===== config.mk =====
export PLATFORM = asap7
export DESIGN_NAME = fifo_wr_arb
export DESIGN_NICKNAME = d
export VERILOG_FILES = /design/src/rtl/fifo_wr_arb.sv
export SDC_FILE = /design/constraint.sdc
export NUM_CORES = 1
export LEC_CHECK = 0
export ABC_AREA = 1
export BUFFER_PORTS_ARGS = -buffer_cell BUFx2_ASAP7_75t_R
export CAP_MARGIN = 5
export CORE_ASPECT_RATIO = 0.5
export CORE_MARGIN = 1
export CORE_UTILIZATION = 30
export CORNER = WC
export CTS_BUF_LIST = BUFx2_ASAP7_75t_R
export CTS_CLUSTER_SIZE = 8
export DETAILED_ROUTE_END_ITERATION = 8
export HOLD_SLACK_MARGIN = 3.0
export PLACE_DENSITY = 0.54
export SKIP_CTS_REPAIR_TIMING = 1
export SYNTH_ARGS = -nofsm -noshare
export SYNTH_HDL_FRONTEND = slang
export SYNTH_SLANG_ARGS = --single-unit

===== constraint.sdc =====
# times in ps, capacitances in fF
create_clock -name w_clk -period 375 [get_ports w_clk]
set_clock_uncertainty 5 [all_clocks]
set_input_delay 18.75 -clock w_clk [delete_from_list [all_inputs] [get_ports w_clk]]
set_output_delay 18.75 -clock w_clk [all_outputs]
set_load 1 [all_outputs]

===== src/rtl/fifo_wr_arb.sv =====
// fifo_wr_arb: two-requester burst arbiter in front of a FIFO write port.
//
// A requester is granted for one burst at a time. The burst ends on an
// accepted beat carrying last, or when MAX_BURST beats have been accepted
// (forced release, flagged by a one-cycle trunc pulse). Each release passes
// round-robin priority to the other requester and returns through one IDLE
// cycle before the next grant.
//
// Ports:
//   w_clk, rst_n          clock, asynchronous active-low reset
//   req0/1, last0/1       requester beat valid / final beat of burst
//   data0/1  [DW-1:0]     requester beat data
//   ack0/1                beat accepted this cycle (combinational)
//   w_full                FIFO full flag
//   w_en, w_data          FIFO write enable / data (combinational)
//   gnt      [1:0]        one-hot grant, 2'b00 when idle
//   beat_cnt [3:0]        beats accepted in the current grant
//   trunc                 pulse after a forced release at MAX_BURST
//
// state | meaning
// IDLE  | no grant; arbitrate on req0/req1 using rr
// GNT0  | requester 0 owns the FIFO write port
// GNT1  | requester 1 owns the FIFO write port
module fifo_wr_arb #(
    parameter int DW        = 8,
    parameter int MAX_BURST = 8
) (
    input  logic          w_clk,
    input  logic          rst_n,
    input  logic          req0,
    input  logic          req1,
    input  logic          last0,
    input  logic          last1,
    input  logic [DW-1:0] data0,
    input  logic [DW-1:0] data1,
    output logic          ack0,
    output logic          ack1,
    input  logic          w_full,
    output logic          w_en,
    output logic [DW-1:0] w_data,
    output logic [1:0]    gnt,
    output logic [3:0]    beat_cnt,
    output logic          trunc
);

    typedef enum logic [1:0] {
        IDLE = 2'd0,
        GNT0 = 2'd1,
        GNT1 = 2'd2
    } state_t;

    localparam logic [3:0] MAX_B = 4'(MAX_BURST);

    state_t     state_q, state_d;
    logic       rr_q, rr_d;
    logic [3:0] cnt_d;
    logic       trunc_d;
    logic       last_sel;
    logic       at_max;
    logic [3:0] cnt_inc;

    always_ff @(posedge w_clk or negedge rst_n) begin
        if (!rst_n) begin
            state_q  <= IDLE;
            rr_q     <= 1'b0;
            beat_cnt <= 4'd0;
            trunc    <= 1'b0;
        end else begin
            state_q  <= state_d;
            rr_q     <= rr_d;
            beat_cnt <= cnt_d;
            trunc    <= trunc_d;
        end
    end

    always_comb begin
        gnt      = 2'b00;
        state_d  = state_q;
        rr_d     = rr_q;
        cnt_d    = beat_cnt;
        trunc_d  = 1'b0;
        cnt_inc  = beat_cnt + 4'd1;
        at_max   = (cnt_inc == MAX_B);

        case (state_q)
            GNT0:    gnt = 2'b01;
            GNT1:    gnt = 2'b10;
            default: gnt = 2'b00;
        endcase

        ack0     = gnt[0] & req0 & ~w_full;
        ack1     = gnt[1] & req1 & ~w_full;
        w_en     = ack0 | ack1;
        w_data   = gnt[1] ? data1 : data0;
        last_sel = gnt[1] ? last1 : last0;

        case (state_q)
            IDLE: begin
                cnt_d = 4'd0;
                if (req0 && req1) begin
                    state_d = rr_q ? GNT1 : GNT0;
                end else if (req0) begin
                    state_d = GNT0;
                end else if (req1) begin
                    state_d = GNT1;
                end
            end
            GNT0, GNT1: begin
                if (w_en) begin
                    if (last_sel || at_max) begin
                        state_d = IDLE;
                        cnt_d   = 4'd0;
                        rr_d    = (state_q == GNT0);
                        // last wins over the burst limit: no trunc when both hit
                        trunc_d = ~last_sel;
                    end else begin
                        cnt_d = cnt_inc;
                    end
                end
            end
            default: begin
                state_d = IDLE;
            end
        endcase
    end

endmodule

===== asap7_excerpts/config.mk =====
# From asap7/config.mk (excerpt)
# A value set with ?= is a default, which the design's own settings replace.
export DONT_USE_CELLS          = *x1p*_ASAP7* *xp*_ASAP7*
export DONT_USE_CELLS          += SDF* ICG*
export PLACE_DENSITY ?= 0.60
export MIN_ROUTING_LAYER       ?= M2
export MIN_CLK_ROUTING_LAYER   ?= M4
export MAX_ROUTING_LAYER       ?= M7

===== asap7_excerpts/tech.lef =====
# From asap7/lef/asap7_tech_1x_201209.lef (excerpt)
LAYER M1
  TYPE ROUTING ;
  DIRECTION VERTICAL ;
  PITCH 0.036 ;
  WIDTH 0.018 ;
END M1
LAYER M2
  TYPE ROUTING ;
  DIRECTION HORIZONTAL ;
  WIDTH 0.018 ;
  PITCH 0.045 0.036 ;
END M2
LAYER M3
  TYPE ROUTING ;
  DIRECTION VERTICAL ;
  PITCH 0.036 ;
  WIDTH 0.018 ;
END M3
LAYER M4
  TYPE ROUTING ;
  DIRECTION HORIZONTAL ;
  PITCH 0.048 ;
  WIDTH 0.024 ;
END M4
LAYER M5
  TYPE ROUTING ;
  DIRECTION VERTICAL ;
  PITCH 0.048 ;
  WIDTH 0.024 ;
END M5
LAYER M6
  TYPE ROUTING ;
  DIRECTION HORIZONTAL ;
  PITCH 0.064 ;
  WIDTH 0.032 ;
END M6
LAYER M7
  TYPE ROUTING ;
  DIRECTION VERTICAL ;
  PITCH 0.064 ;
  WIDTH 0.032 ;
  TYPE ROUTING ;
  DIRECTION VERTICAL ;
END M7
# From asap7/lef/asap7sc7p5t_28_R_1x_220121a.lef (excerpt)
SITE asap7sc7p5t
  CLASS CORE ;
  SIZE 0.054 BY 0.270 ;
END asap7sc7p5t

===== asap7_excerpts/setRC.tcl =====
# From asap7/setRC.tcl (excerpt)
# kohm/um and fF/um, for estimates until the routed wires are extracted.
set_layer_rc -layer M2 -resistance 4.62311E-02 -capacitance 1.84542E-01
set_layer_rc -layer M3 -resistance 3.63251E-02 -capacitance 1.53955E-01
set_layer_rc -layer M4 -resistance 2.03083E-02 -capacitance 1.89434E-01
set_layer_rc -layer M5 -resistance 1.93005E-02 -capacitance 1.71593E-01
set_layer_rc -layer M6 -resistance 1.18619E-02 -capacitance 1.76146E-01
set_layer_rc -layer M7 -resistance 1.25311E-02 -capacitance 1.47030E-01
set_wire_rc -signal -resistance 3.23151E-02 -capacitance 1.73323E-01
set_wire_rc -clock -resistance 5.13971E-02 -capacitance 1.44549E-01

===== asap7_excerpts/cells.lib =====
/* Excerpt of the cell library that the flow read, with its values unchanged. Cells: for some kinds
   of gate, the type with the most instances after synthesis of run 1. Some cells of the worst setup
   path after synthesis of run 1 are included. Some of that path's arcs have their delay table, in
   full. Units and nominal conditions, the same in each file, are given once. Everything else is
   left out. */
/* asap7/lib/NLDM/asap7sc7p5t_AO_RVT_SS_nldm_211120.lib.gz */
library (asap7sc7p5t_AO_RVT_SS_nldm_211120) {
  delay_model : table_lookup;
  capacitive_load_unit (1,ff);
  leakage_power_unit : "1pW";
  time_unit : "1ps";
  voltage_unit : "1V";
  nom_temperature : 100;
  nom_voltage : 0.63;
  operating_conditions (PVT_0P63V_100C) {
    process : 1;
    temperature : 100;
    voltage : 0.63;
  }
  cell (AO21x1_ASAP7_75t_R) {
    area : 0.08748;
    leakage_power () {
      value : 1595.57;
    }
    pin (Y) {
      direction : output;
      function : "(A1 * A2) + (B)";
      max_capacitance : 46.08;
    }
    pin (A1) {
      direction : input;
      capacitance : 0.514506;
    }
    pin (A2) {
      direction : input;
      capacitance : 0.528252;
    }
    pin (B) {
      direction : input;
      capacitance : 0.529141;
    }
  }
}
/* asap7/lib/NLDM/asap7sc7p5t_INVBUF_RVT_SS_nldm_220122.lib.gz */
library (asap7sc7p5t_INVBUF_RVT_SS_nldm_211120) {
  cell (INVx1_ASAP7_75t_R) {
    area : 0.04374;
    leakage_power () {
      value : 707.158;
    }
    pin (Y) {
      direction : output;
      function : "!A";
      max_capacitance : 46.08;
    }
    pin (A) {
      direction : input;
      capacitance : 0.578766;
    }
  }
}
/* asap7/lib/NLDM/asap7sc7p5t_SEQ_RVT_SS_nldm_220123.lib */
library (asap7sc7p5t_SEQ_RVT_SS_nldm_220123) {
  lu_table_template (delay_template_7x7) {
    variable_1 : input_net_transition;
    variable_2 : total_output_net_capacitance;
  }
  cell (DFFASRHQNx1_ASAP7_75t_R) {
    area : 0.37908;
    pin (QN) {
      direction : output;
      function : "IQN";
      max_capacitance : 46.08;
      timing () {
        related_pin : "CLK";
        timing_sense : non_unate;
        timing_type : rising_edge;
        cell_fall (delay_template_7x7) {
          index_1 ("5, 10, 20, 40, 80, 160, 320");
          index_2 ("0.72, 1.44, 2.88, 5.76, 11.52, 23.04, 46.08");
          values ( \
            "80.3453, 89.6984, 103.894, 124.444, 157.11, 215.258, 327.35", \
            "82.1774, 91.5516, 105.75, 126.286, 158.988, 217.08, 329.112", \
            "85.879, 95.2297, 109.433, 129.978, 162.66, 220.817, 332.963", \
            "92.7843, 102.134, 116.347, 136.878, 169.595, 227.733, 339.94", \
            "103.8, 113.186, 127.4, 147.952, 180.674, 238.76, 350.848", \
            "119.48, 128.851, 143.06, 163.615, 196.357, 254.443, 366.515", \
            "141.763, 151.05, 165.217, 185.76, 218.484, 276.574, 388.898" \
          );
        }
      }
    }
    pin (CLK) {
      direction : input;
      capacitance : 0.433982;
    }
    pin (D) {
      direction : input;
      capacitance : 0.527811;
    }
    pin (RESETN) {
      direction : input;
      capacitance : 0.704025;
    }
    pin (SETN) {
      direction : input;
      capacitance : 1.02641;
    }
    ff (IQN,IQNN) {
      clear : "!SETN";
      clocked_on : "CLK";
      next_state : "!D";
      preset : "!RESETN";
    }
  }
}
/* asap7/lib/NLDM/asap7sc7p5t_SIMPLE_RVT_SS_nldm_211120.lib.gz */
library (asap7sc7p5t_SIMPLE_RVT_SS_nldm_211120) {
  lu_table_template (delay_template_7x7_x1) {
    variable_1 : input_net_transition;
    variable_2 : total_output_net_capacitance;
  }
  cell (AND3x1_ASAP7_75t_R) {
    area : 0.08748;
    leakage_power () {
      value : 1507.8;
    }
    pin (Y) {
      direction : output;
      function : "(A * B * C)";
      max_capacitance : 46.08;
    }
    pin (A) {
      direction : input;
      capacitance : 0.548668;
    }
    pin (B) {
      direction : input;
      capacitance : 0.511133;
    }
    pin (C) {
      direction : input;
      capacitance : 0.510343;
    }
  }
  cell (NAND2x1_ASAP7_75t_R) {
    area : 0.08748;
    leakage_power () {
      value : 1019.9;
    }
    pin (Y) {
      direction : output;
      function : "(!A) + (!B)";
      max_capacitance : 46.08;
    }
    pin (A) {
      direction : input;
      capacitance : 0.924899;
    }
    pin (B) {
      direction : input;
      capacitance : 0.924444;
    }
  }
  cell (NOR2x2_ASAP7_75t_R) {
    area : 0.1458;
    pin (Y) {
      direction : output;
      function : "(!A * !B)";
      max_capacitance : 92.16;
      timing () {
        related_pin : "B";
        timing_sense : negative_unate;
        timing_type : combinational;
        cell_rise (delay_template_7x7_x1) {
          index_1 ("5, 10, 20, 40, 80, 160, 320");
          index_2 ("1.44, 2.88, 5.76, 11.52, 23.04, 46.08, 92.16");
          values ( \
            "12.3459, 17.1051, 26.3921, 44.7847, 81.5403, 154.86, 301.297", \
            "13.7736, 18.5848, 27.926, 46.3576, 82.9721, 156.307, 302.844", \
            "16.6781, 21.4803, 30.8185, 49.2726, 85.8668, 159.17, 305.61", \
            "20.7427, 27.0768, 37.1449, 55.6709, 92.3044, 165.312, 311.849", \
            "25.6614, 34.1829, 47.7069, 68.4338, 105.231, 178.364, 324.004", \
            "31.064, 42.6619, 60.8391, 88.4123, 131.155, 204.422, 350.074", \
            "36.9558, 51.8464, 76.2493, 112.993, 170.197, 256.391, 402.976" \
          );
        }
      }
    }
    pin (A) {
      direction : input;
      capacitance : 1.81013;
    }
    pin (B) {
      direction : input;
      capacitance : 1.92722;
    }
  }
}

Cells and area after synthesis of run 1, for the excerpt's cell types:

Cells by type
* AND3x1: number 13, area 1.137 µm²
* INVx1: number 12, area 0.525 µm²
* NAND2x1: number 11, area 0.962 µm²
* AO21x1: number 10, area 0.875 µm²
* DFFASRHQNx1: number 8, area 3.033 µm²
* NOR2x2: number 5, area 0.729 µm²
* other types (17): number 44, area 4.666 µm²
* total: number 103, area 11.926 µm²

Slew, load and delay along the worst setup path after synthesis of run 1:

OpenSTA, ideal clock, no wires.

* kind: register -> register
* launch clock arrival: 0.0 ps

Arc by arc
* DFFASRHQNx1: pins CLK to QN, edges rise to fall, slew at the input 0.0 ps, load 8.19 fF, arc delay 136.4 ps, arrival at the output 136.4 ps
* XNOR2x1: pins B to Y, edges fall to fall, slew at the input 108.9 ps, load 3.19 fF, arc delay 64.2 ps, arrival at the output 200.5 ps
* INVx2: pins A to Y, edges fall to rise, slew at the input 57.6 ps, load 2.19 fF, arc delay 26.0 ps, arrival at the output 226.5 ps
* OAI21x1: pins B to Y, edges rise to fall, slew at the input 30.9 ps, load 4.36 fF, arc delay 36.3 ps, arrival at the output 262.9 ps
* NOR2x2: pins B to Y, edges fall to rise, slew at the input 49.8 ps, load 2.87 fF, arc delay 28.8 ps, arrival at the output 291.6 ps
* NOR2x1: pins A to Y, edges rise to fall, slew at the input 36.8 ps, load 0.87 fF, arc delay 23.6 ps, arrival at the output 315.2 ps
* OAI21x1: pins A2 to Y, edges fall to rise, slew at the input 22.4 ps, load 0.53 fF, arc delay 18.2 ps, arrival at the output 333.4 ps

* arrival time: 333.4 ps
* data required time: 332.7 ps
* slack: -0.7 ps

==> results.py, run 1 <==
metrics = {
    "routing": {
        "wl_microns": 268,
        "drt-initial-drc-count": 11,
        "route.detailed.wl_per_inst_microns": 1.38,
        "vias_per_cell": 5.41,
        "detailroute.via_count": 1049,
        "drcViolationCount": 0,
        "drt_first_pass_iters": 2,
        "antenna_viol_nets_final": 0,
    },
    "die": {
        "floorplan.die_area_sq_um": 70.5,
        "floorplan_core_area_sq_um": 38.3,
        "die_h_microns": 6.46,
        "start_util_pct": 31.2,
        "placementRows": 16,
        "fp.dieW_microns": 10.9,
        "i_o_pins": 41,
    },
    "placement": {
        "placement.setup.worst_slack_ps": 15.3,
        "placedInstanceArea_sq_um": 16.4,
        "numPortBuffers": 40,
        "place.detailed.instances": 185,
        "finalWeightedCongestion": 0.494,
        "hpwl_reported_at_the_end_of_detailed_placement_microns": 226,
    },
    "grt": {
        "grt_usage_pct": 4.84,
        "globalRoute.totalOverflow": 0,
        "grt_max_degree": 9,
        "grt_first_pass_wirelength_microns": 437,
        "grt_pass1_vias": 987,
    },
    "worst_setup_path": {
        "cpPeakStageDelay_ps": 93,
        "worst_path_max_delay_cell": "DFFASRHQNx1_ASAP7_75t_R",
        "timing.reg2reg.setup_slack_ps": 18,
        "crit_type": "reg2out",
        "crit_path_from": "state_q[1]",
        "worst_reg2reg_startpoint": "state_q[1]",
        "timing.critical_path.max_delay_family": "buffers and inverters",
        "critical_path.n_buffers_inverters": 4,
        "cp_num_cells": 6,
        "worst_r2r_endpoint": "beat_cnt[0]",
        "critical_path.endpoint": "w_data[3]",
        "critical_path.cell_chain": "BUFx6f, INVx5, NAND2x2, BUFx4f, AO21x1, BUFx2",
        "rr_worst_depth": 8,
        "critical_path.startpoint_type": "flop",
        "critical_path_required_ps": 351,
        "setup.worst_path.end_class": "output port",
        "highest_net_fanout_along_the_worst_path": 8,
        "crit_arrival_ps": 335,
    },
    "clocking": {
        "worstSkewPairLatency_ps": 55,
        "cts_max_level": 1,
        "path_clk_slew_ps": 24,
        "cts_tree": "done",
        "clkSinkCount": 8,
        "ctsRootBufferMaster": "BUFx2_ASAP7_75t_R",
        "clock_buffer_count_from_cts": 3,
        "cts.path.max_buffers": 2,
    },
    "yosys": {
        "synthSimpleGateAreaFrac_pct": 40.2,
        "seq_area_frac_synth_pct": 25.4,
        "synth-xor-area-share_pct": 4.16,
        "syn_avg_cell_area_sq_um": 0.116,
        "ys_ff_latch": 8,
        "synth_compound_gate_area_share_pct": 19.8,
        "synth_top_cells_by_area": "DFFASRHQNx1_ASAP7_75t_R, AND3x1_ASAP7_75t_R, NAND2x1_ASAP7_75t_R",
        "dominant_combinational_cell_family_by_area_after_synthesis": "simple AND/OR/NAND/NOR gates",
        "yosysTopAreaCellShare_pct": 25.4,
        "synth_cells": 103,
        "synth_area_sq_um": 11.9,
        "yosys.area_share.adder_pct": 0,
        "synthesis.yosys.warnings": 1,
        "synthDominantAreaCellType": "DFFASRHQNx1_ASAP7_75t_R",
        "yosysUniqueCellTypes": 23,
    },
    "cells_and_area": {
        "layout.area.seq_sq_um": 3.03,
        "layout-area-overhead-vs-synth_pct": 43.6,
        "postLayoutCellArea_sq_um": 17.1,
        "finish.net_count": 187,
        "leading_cell_type_in_the_layout_fill_and_taps_excluded": "BUFx2_ASAP7_75t_R",
        "layout-drive-gt1-share_pct": 46.9,
        "final_cell_count_no_fill": 194,
        "combined_area_of_the_multi_input_logic_cells_sq_um": 7.65,
        "fillCellCount": 231,
        "commonest_cells_after_routing_fill_and_taps_aside": "BUFx2_ASAP7_75t_R, AND3x1_ASAP7_75t_R, INVx1_ASAP7_75t_R, NAND2x1_ASAP7_75t_R, AO21x1_ASAP7_75t_R",
        "antenna-diode-count": 0,
        "post-route-util_pct": 44.8,
    },
    "timing": {
        "slew_headroom_pct": 75.2,
        "fmax_mhz": 2790,
        "worst_slew_pin_slew_ps": 79.2,
        "slew_viol_final": 0,
        "finalSetupViolCount": 0,
        "timing.final.ws_setup_ps": 16.5,
        "min_period_ps": 358,
        "grt_setup_unrepaired": "false",
        "finalHoldViolCount": 0,
        "min_period_over_period_pct": 95.6,
        "finalHoldWorstSlack_ps": 23.7,
    },
    "power": {
        "power-per-cell-area_nw_per_um2": 10100,
        "vdd_ir_drop_max_mv": 2.28,
        "power.static_leakage_nw": 192,
    },
    "flow_run": {
        "maximum_capacitance_violations": 0,
    },
    "min_path": {
        "timing.hold.worst.class": "in2async",
    },
    "outcome": {
        "outcome": "complete, no violations",
    },
}
[final cells by class]
type / instances / share of cell area [%]
Multi-Input combinational cell: 74 / 44.7
Timing Repair Buffer: 52 / 23.6
Sequential cell: 8 / 17.7
Tap cell: 32 / 5.45
Inverter: 17 / 5.28
Tie cell: 8 / 2.04
Clock buffer: 3 / 1.28
[report_power, final]
part | internal (W) | switching [W] | total (W)
Clock | 0.00000635 | 0.00000647 | 0.0000128
Combinational | 0.0000585 | 0.0000746 | 0.000133
Sequential | 0.0000228 | 0.00000328 | 0.0000261
Total | 0.0000877 | 0.0000844 | 0.000172
[registers in the layout, indices dropped and copies added (netlist names)]
signal    cells
trunc         1
rr_q          1
state_q       2
beat_cnt      4
[cells by family after synthesis]
family          after synthesis
compound gates               23
simple gates                 48
buf+inv                      20
flops                         8
xor+xnor                      3
other cells                   1
[synthesized netlist by cell type]
cell type	number
TIEHIx1_ASAP7_75t_R	1
OR3x1_ASAP7_75t_R	2
BUFx2_ASAP7_75t_R	1
AOI21x1_ASAP7_75t_R	5
INVx3_ASAP7_75t_R	1
INVx4_ASAP7_75t_R	2
INVx1_ASAP7_75t_R	12
NAND3x1_ASAP7_75t_R	1
XOR2x2_ASAP7_75t_R	2
BUFx3_ASAP7_75t_R	1
DFFASRHQNx1_ASAP7_75t_R	8
AO21x2_ASAP7_75t_R	2
XNOR2x1_ASAP7_75t_R	1
AO21x1_ASAP7_75t_R	10
NOR2x2_ASAP7_75t_R	5
NAND2x1_ASAP7_75t_R	11
NAND2x2_ASAP7_75t_R	4
AND3x1_ASAP7_75t_R	13
OAI21x1_ASAP7_75t_R	6
AND2x2_ASAP7_75t_R	3
INVx2_ASAP7_75t_R	2
BUFx6f_ASAP7_75t_R	1
NOR2x1_ASAP7_75t_R	9
[worst register-to-register path, stage by stage (launching register included)]
cell	delay, ps
DFFASRHQNx1_ASAP7_75t_R	93
BUFx6f_ASAP7_75t_R	41
BUFx2_ASAP7_75t_R	37
NOR2x2_ASAP7_75t_R	24
NAND2x2_ASAP7_75t_R	18
NAND2x2_ASAP7_75t_R	30
NOR2x2_ASAP7_75t_R	31
INVx3_ASAP7_75t_R	19
AO21x2_ASAP7_75t_R	31
[per-layer routing]
metal / up-vias / wire length (microns) / GRT usage (%)
M1: 436 / - / -
M2: 534 / 125 / 12.0
M6: 0 / 0 / 0
M3: 56 / 102 / 7.39
M5: 0 / 17 / 2.36
M7: - / 0 / 0
M4: 23 / 22 / 2.23
[through the flow]
step,total power [W],TNS [ps]
after detailed placement,0.000156,0
after CTS,0.000169,-10.7
after global routing,0.000182,0
after global placement,0.000156,0
final,0.000172,0
after floorplan,0.000128,0
[worst min-delay path by stage]
stage	from	endpoint	slack, ps	cells after the start
4_1_cts	rst_n	rr_q	-45	1
3_3_place_gp	rst_n	rr_q	19	1
6_report	rst_n	rr_q	24	4
5_1_grt	rst_n	rr_q	23	4
2_1_floorplan	rst_n	beat_cnt[0]	-14	0
3_5_place_dp	rst_n	rr_q	20	1
Power figures use the tool's default switching activity.
==> run 2: changes to the inputs <==
Settings changed: CELL_PAD_IN_SITES_DETAIL_PLACEMENT set to 0, CELL_PAD_IN_SITES_GLOBAL_PLACEMENT set to 1, CTS_CLUSTER_DIAMETER set to 25, PLACE_DENSITY 0.54 to 0.7.
==> run 2 against run 1 <==
  * Sequential share of layout area is 0.29 points higher
  * Count of clock-buffer cells in the layout is the same
  * Worst hold slack lost 23 ps
  * Critical path depth unchanged
  * Power shrank 0.88%
  * Sequential power hardly changed
  * Via count is 1.4% higher
  * Global-route usage is essentially flat
  * Combinational power about the same
  * Non-clock buffer count down 3
  * Largest cell class unchanged
  * Largest power group unchanged
  * Highest routed layer unchanged
==> results.py, run 2 (synthesized netlist as in run 1, its figures left out) <==
metrics = {
    "outcome": {
        "outcome": "complete, no violations",
    },
    "clocking": {
        "clock_buffer_count_from_cts": 3,
        "cts_max_level": 1,
        "path_clk_slew_ps": 24,
        "cts.path.max_buffers": 2,
        "cts_tree": "done",
        "clkSinkCount": 8,
        "worstSkewPairLatency_ps": 55,
        "ctsRootBufferMaster": "BUFx2_ASAP7_75t_R",
    },
    "cells_and_area": {
        "postLayoutCellArea_sq_um": 16.9,
        "commonest_cells_after_routing_fill_and_taps_aside": "BUFx2_ASAP7_75t_R, AND3x1_ASAP7_75t_R, INVx1_ASAP7_75t_R, NAND2x1_ASAP7_75t_R, AO21x1_ASAP7_75t_R",
        "leading_cell_type_in_the_layout_fill_and_taps_excluded": "BUFx2_ASAP7_75t_R",
        "combined_area_of_the_multi_input_logic_cells_sq_um": 7.65,
        "largest_registers": "beat_cnt: 4 flops, state_q: 2 flops",
        "layout-drive-gt1-share_pct": 45.9,
        "layout.area.seq_sq_um": 3.03,
        "post-route-util_pct": 44.1,
        "antenna-diode-count": 0,
        "layout-area-overhead-vs-synth_pct": 41.3,
        "fillCellCount": 214,
        "top_register": "beat_cnt",
        "largest_register_ff_count": 4,
        "finish.net_count": 184,
    },
    "power": {
        "power-per-cell-area_nw_per_um2": 10100,
        "vdd_ir_drop_max_mv": 2.12,
        "power.static_leakage_nw": 186,
    },
    "timing": {
        "min_period_over_period_pct": 97.2,
        "finalSetupViolCount": 0,
        "slew_headroom_pct": 74.0,
        "finalHoldWorstSlack_ps": 0.841,
        "slew_viol_final": 0,
        "grt_setup_unrepaired": "false",
        "finalHoldViolCount": 0,
        "fmax_mhz": 2740,
        "timing.final.ws_setup_ps": 10.6,
        "worst_slew_pin_slew_ps": 83.3,
        "min_period_ps": 364,
    },
    "die": {
        "fp.dieW_microns": 10.9,
        "floorplan_core_area_sq_um": 38.3,
        "i_o_pins": 41,
        "floorplan.die_area_sq_um": 70.5,
        "start_util_pct": 31.2,
        "die_h_microns": 6.46,
        "placementRows": 16,
    },
    "worst_setup_path": {
        "worst_path_max_delay_cell": "DFFASRHQNx1_ASAP7_75t_R",
        "worst_r2r_endpoint": "state_q[0]",
        "critical_path_required_ps": 351,
        "crit_path_from": "state_q[1]",
        "crit_arrival_ps": 341,
        "rr_worst_depth": 7,
        "timing.critical_path.max_delay_family": "buffers and inverters",
        "worst_reg2reg_startpoint": "state_q[0]",
        "crit_type": "reg2out",
        "critical_path.startpoint_type": "flop",
        "cp_num_cells": 6,
        "timing.reg2reg.setup_slack_ps": 17,
        "critical_path.cell_chain": "BUFx6f, INVx4, NAND2x2, BUFx3, AO21x1, BUFx2",
        "highest_net_fanout_along_the_worst_path": 8,
        "cpPeakStageDelay_ps": 92,
        "critical_path.endpoint": "w_data[0]",
        "critical_path.n_buffers_inverters": 4,
        "setup.worst_path.end_class": "output port",
    },
    "routing": {
        "maxUsedRoutingLayer": "M5",
        "antenna_viol_nets_final": 0,
        "drcViolationCount": 0,
        "m2_length_microns": 115,
        "wl_microns": 264,
        "m3_wirelength_microns": 108,
        "route.detailed.wl_per_inst_microns": 1.38,
        "drt-initial-drc-count": 4,
        "drt_first_pass_iters": 2,
        "vias_per_cell": 5.57,
        "wl_m4_microns": 19,
        "detailroute.via_count": 1064,
    },
    "grt": {
        "globalRoute.totalOverflow": 0,
        "grt_pass1_vias": 1043,
        "grt_first_pass_wirelength_microns": 445,
        "grt_max_degree": 14,
        "grt_usage_pct": 4.82,
    },
    "placement": {
        "hpwl_reported_at_the_end_of_detailed_placement_microns": 233,
        "placement.setup.worst_slack_ps": 8.41,
        "numPortBuffers": 40,
        "placedInstanceArea_sq_um": 16.4,
        "finalWeightedCongestion": 0.493,
    },
    "flow_run": {
        "maximum_capacitance_violations": 0,
    },
    "min_path": {
        "timing.hold.worst.class": "in2async",
    },
}
[run 2: area by class of cell]
type / count / share of cell area, %
Multi-Input combinational cell: 74 / 45.4
Timing Repair Buffer: 49 / 22.4
Sequential cell: 8 / 18.0
Tap cell: 32 / 5.54
Inverter: 17 / 5.28
Tie cell: 8 / 2.08
Clock buffer: 3 / 1.30
[run 2: worst min-delay path: stages]
cell and delay [ps]:
BUFx2_ASAP7_75t_R 19, BUFx2_ASAP7_75t_R 22, BUFx2_ASAP7_75t_R 42
[run 2: power breakdown]
part	internal [W]	total, W	switching [W]	leakage (nW)
clock	0.00000635	0.0000128	0.00000641	2.83
sequential	0.0000228	0.0000262	0.00000336	16.2
combinational	0.0000569	0.000132	0.0000747	167
[run 2: worst min path at each step]
stage / start / to / slack, ps / cells after the start
final: rst_n / beat_cnt[0] / 0.8 / 3
after CTS: rst_n / beat_cnt[0] / -44 / 1
after global routing: rst_n / beat_cnt[0] / 2 / 3
after floorplan: rst_n / beat_cnt[0] / -14 / 0
after global placement: rst_n / beat_cnt[1] / 18 / 1
after detailed placement: rst_n / beat_cnt[0] / 18 / 1
[run 2: through the flow]
step / cells / setup TNS (ps) / power [W]
floorplan: 110 / 0 / 0.000128
global placement: 185 / 0 / 0.000156
detailed placement: 185 / 0 / 0.000157
CTS: 188 / -8.60 / 0.000169
global route: 191 / 0 / 0.000179
finish: 191 / 0 / 0.000171
[run 2: per-layer routing]
metal / up-vias / GRT usage [%]
M7: - / 0
M6: 0 / 0
M5: 0 / 2.55
M4: 28 / 1.73
M3: 62 / 8.36
M2: 545 / 11.2
M1: 429 / -
==> run 3: changes to the inputs <==
Settings changed: PLACE_DENSITY 0.7 to 0.68.
Clock period 375 ps to 448 ps, I/O delays scaled along.
==> run 3 against run 2 <==
  * Die area is the same
  * Global-route usage increased by 0.18 points
  * Largest cell class unchanged
  * Largest power group unchanged
  * Register-to-register slack improved by 27 ps
==> results.py, run 3 (synthesized netlist as in run 1, its figures left out) <==
metrics = {
    "worst_setup_path": {
        "rr_worst_depth": 7,
        "critical_path.cell_chain": "INVx4, NAND2x2, NOR2x1, OAI21x1, NOR2x2, NOR2x1, OAI21x1",
        "crit_arrival_ps": 424,
        "worst_path_max_delay_cell": "DFFASRHQNx1_ASAP7_75t_R",
        "timing.reg2reg.setup_slack_ps": 43,
        "cpPeakStageDelay_ps": 133,
        "setup.worst_path.end_class": "flop",
        "highest_net_fanout_along_the_worst_path": 12,
        "crit_path_from": "state_q[1]",
        "critical_path.startpoint_type": "flop",
        "worst_reg2reg_startpoint": "state_q[1]",
        "critical_path_required_ps": 467,
        "worst_r2r_endpoint": "state_q[0]",
        "crit_type": "reg2reg",
        "critical_path.endpoint": "state_q[0]",
    },
    "die": {
        "floorplan_core_area_sq_um": 38.3,
        "start_util_pct": 31.2,
        "i_o_pins": 41,
        "placementRows": 16,
        "fp.dieW_microns": 10.9,
        "floorplan.die_area_sq_um": 70.5,
        "die_h_microns": 6.46,
    },
    "clocking": {
        "cts.path.max_buffers": 2,
        "worstSkewPairLatency_ps": 55,
        "cts_tree": "done",
        "ctsRootBufferMaster": "BUFx2_ASAP7_75t_R",
        "clock_buffer_count_from_cts": 3,
        "clkSinkCount": 8,
        "path_clk_slew_ps": 25,
        "cts_max_level": 1,
    },
    "cells_and_area": {
        "largest_register_ff_count": 4,
        "antenna-diode-count": 0,
        "largest_registers": "beat_cnt: 4 flops, state_q: 2 flops",
        "finish.net_count": 179,
        "layout-drive-gt1-share_pct": 44.2,
        "layout-area-overhead-vs-synth_pct": 36.7,
        "top_register": "beat_cnt",
        "leading_cell_type_in_the_layout_fill_and_taps_excluded": "BUFx2_ASAP7_75t_R",
        "commonest_cells_after_routing_fill_and_taps_aside": "BUFx2_ASAP7_75t_R, AND3x1_ASAP7_75t_R, INVx1_ASAP7_75t_R, NAND2x1_ASAP7_75t_R, AO21x1_ASAP7_75t_R",
        "postLayoutCellArea_sq_um": 16.3,
    },
    "routing": {
        "m3_wirelength_microns": 107,
        "wl_microns": 273,
        "m2_length_microns": 120,
        "drcViolationCount": 0,
        "antenna_viol_nets_final": 0,
        "vias_per_cell": 5.46,
        "drt_first_pass_iters": 2,
        "route.detailed.wl_per_inst_microns": 1.47,
        "detailroute.via_count": 1016,
        "wl_m4_microns": 24,
        "drt-initial-drc-count": 36,
    },
    "timing": {
        "fmax_mhz": 2470,
        "worst_slew_pin_slew_ps": 106,
        "slew_viol_final": 0,
        "timing.final.ws_setup_ps": 43.3,
        "finalHoldViolCount": 0,
        "grt_setup_unrepaired": "false",
        "min_period_ps": 405,
        "finalHoldWorstSlack_ps": 5.08,
        "min_period_over_period_pct": 90.3,
        "finalSetupViolCount": 0,
        "slew_headroom_pct": 66.8,
        "tns_ps": 0,
    },
    "grt": {
        "grt_max_degree": 16,
        "grt_pass1_vias": 1021,
        "globalRoute.totalOverflow": 0,
        "grt_first_pass_wirelength_microns": 440,
        "grt_usage_pct": 5.00,
    },
    "power": {
        "power-per-cell-area_nw_per_um2": 8340,
        "vdd_ir_drop_max_mv": 1.77,
        "total_power_w": 0.000136,
        "power.static_leakage_nw": 174,
    },
    "outcome": {
        "outcome": "complete, no violations",
    },
    "flow_run": {
        "maximum_capacitance_violations": 0,
    },
    "placement": {
        "placement.setup.worst_slack_ps": 42.7,
        "placedInstanceArea_sq_um": 15.9,
        "numPortBuffers": 40,
        "finalWeightedCongestion": 0.489,
        "hpwl_reported_at_the_end_of_detailed_placement_microns": 233,
    },
    "min_path": {
        "timing.hold.worst.class": "in2async",
    },
}
## run 3: cell types whose count changed in the layout (fill, tap and decap cells not counted), sizes merged
| cell | previous run | this run |
|---|---|---|
| BUF | 52 | 47 |
## run 3: per-layer routing
metal / track usage (%) / vias to the layer above / share of wire [%]
M2: 11.8 / 508 / 44
M3: 7.99 / 63 / 39
M5: 3.17 / 0 / 7.3
M6: 0 / 0 / 0
M1: - / 421 / -
M4: 1.95 / 24 / 8.8
M7: 0 / - / 0
## run 3: worst min path at each step
| stage | slack, ps | startpoint | cells after the start | end |
|---|---|---|---|---|
| finish | 5 | rst_n | 3 | beat_cnt[1] |
| global route | 4 | rst_n | 3 | rr_q |
| CTS | -41 | rst_n | 1 | state_q[1] |
| detailed placement | 23 | rst_n | 1 | state_q[1] |
| global placement | 23 | rst_n | 1 | rr_q |
| floorplan | -11 | rst_n | 0 | beat_cnt[0] |
## run 3: where the power goes
group	internal [W]	total [W]	switching (W)
sequential	0.0000191	0.0000231	0.00000399
combinational	0.0000419	0.000102	0.0000597
clock	0.00000533	0.0000110	0.00000567
total	0.0000664	0.000136	0.0000694
## run 3: layout make-up
type | count | area (sq um)
Fill cell | 222 | 22.0
Multi-Input combinational cell | 74 | 7.65
Timing Repair Buffer | 44 | 3.22
Sequential cell | 8 | 3.03
Tap cell | 32 | 0.933
Inverter | 17 | 0.889
Tie cell | 8 | 0.350
Clock buffer | 3 | 0.219
## run 3: through the flow
stage | utilization [%] | cells
floorplan | - | 110
global placement | 41.7 | 181
detailed placement | 41.7 | 181
CTS | 42.2 | 184
global route | 42.6 | 186
finish | 42.6 | 186
## run 3: critical path: cells and delay by family, from the launching register on
family	cells	cell delay, ps
and+or+nand+nor	4	126
AOI/OAI and AO/OA	2	56
buffers and inverters	1	50
DFF	1	133
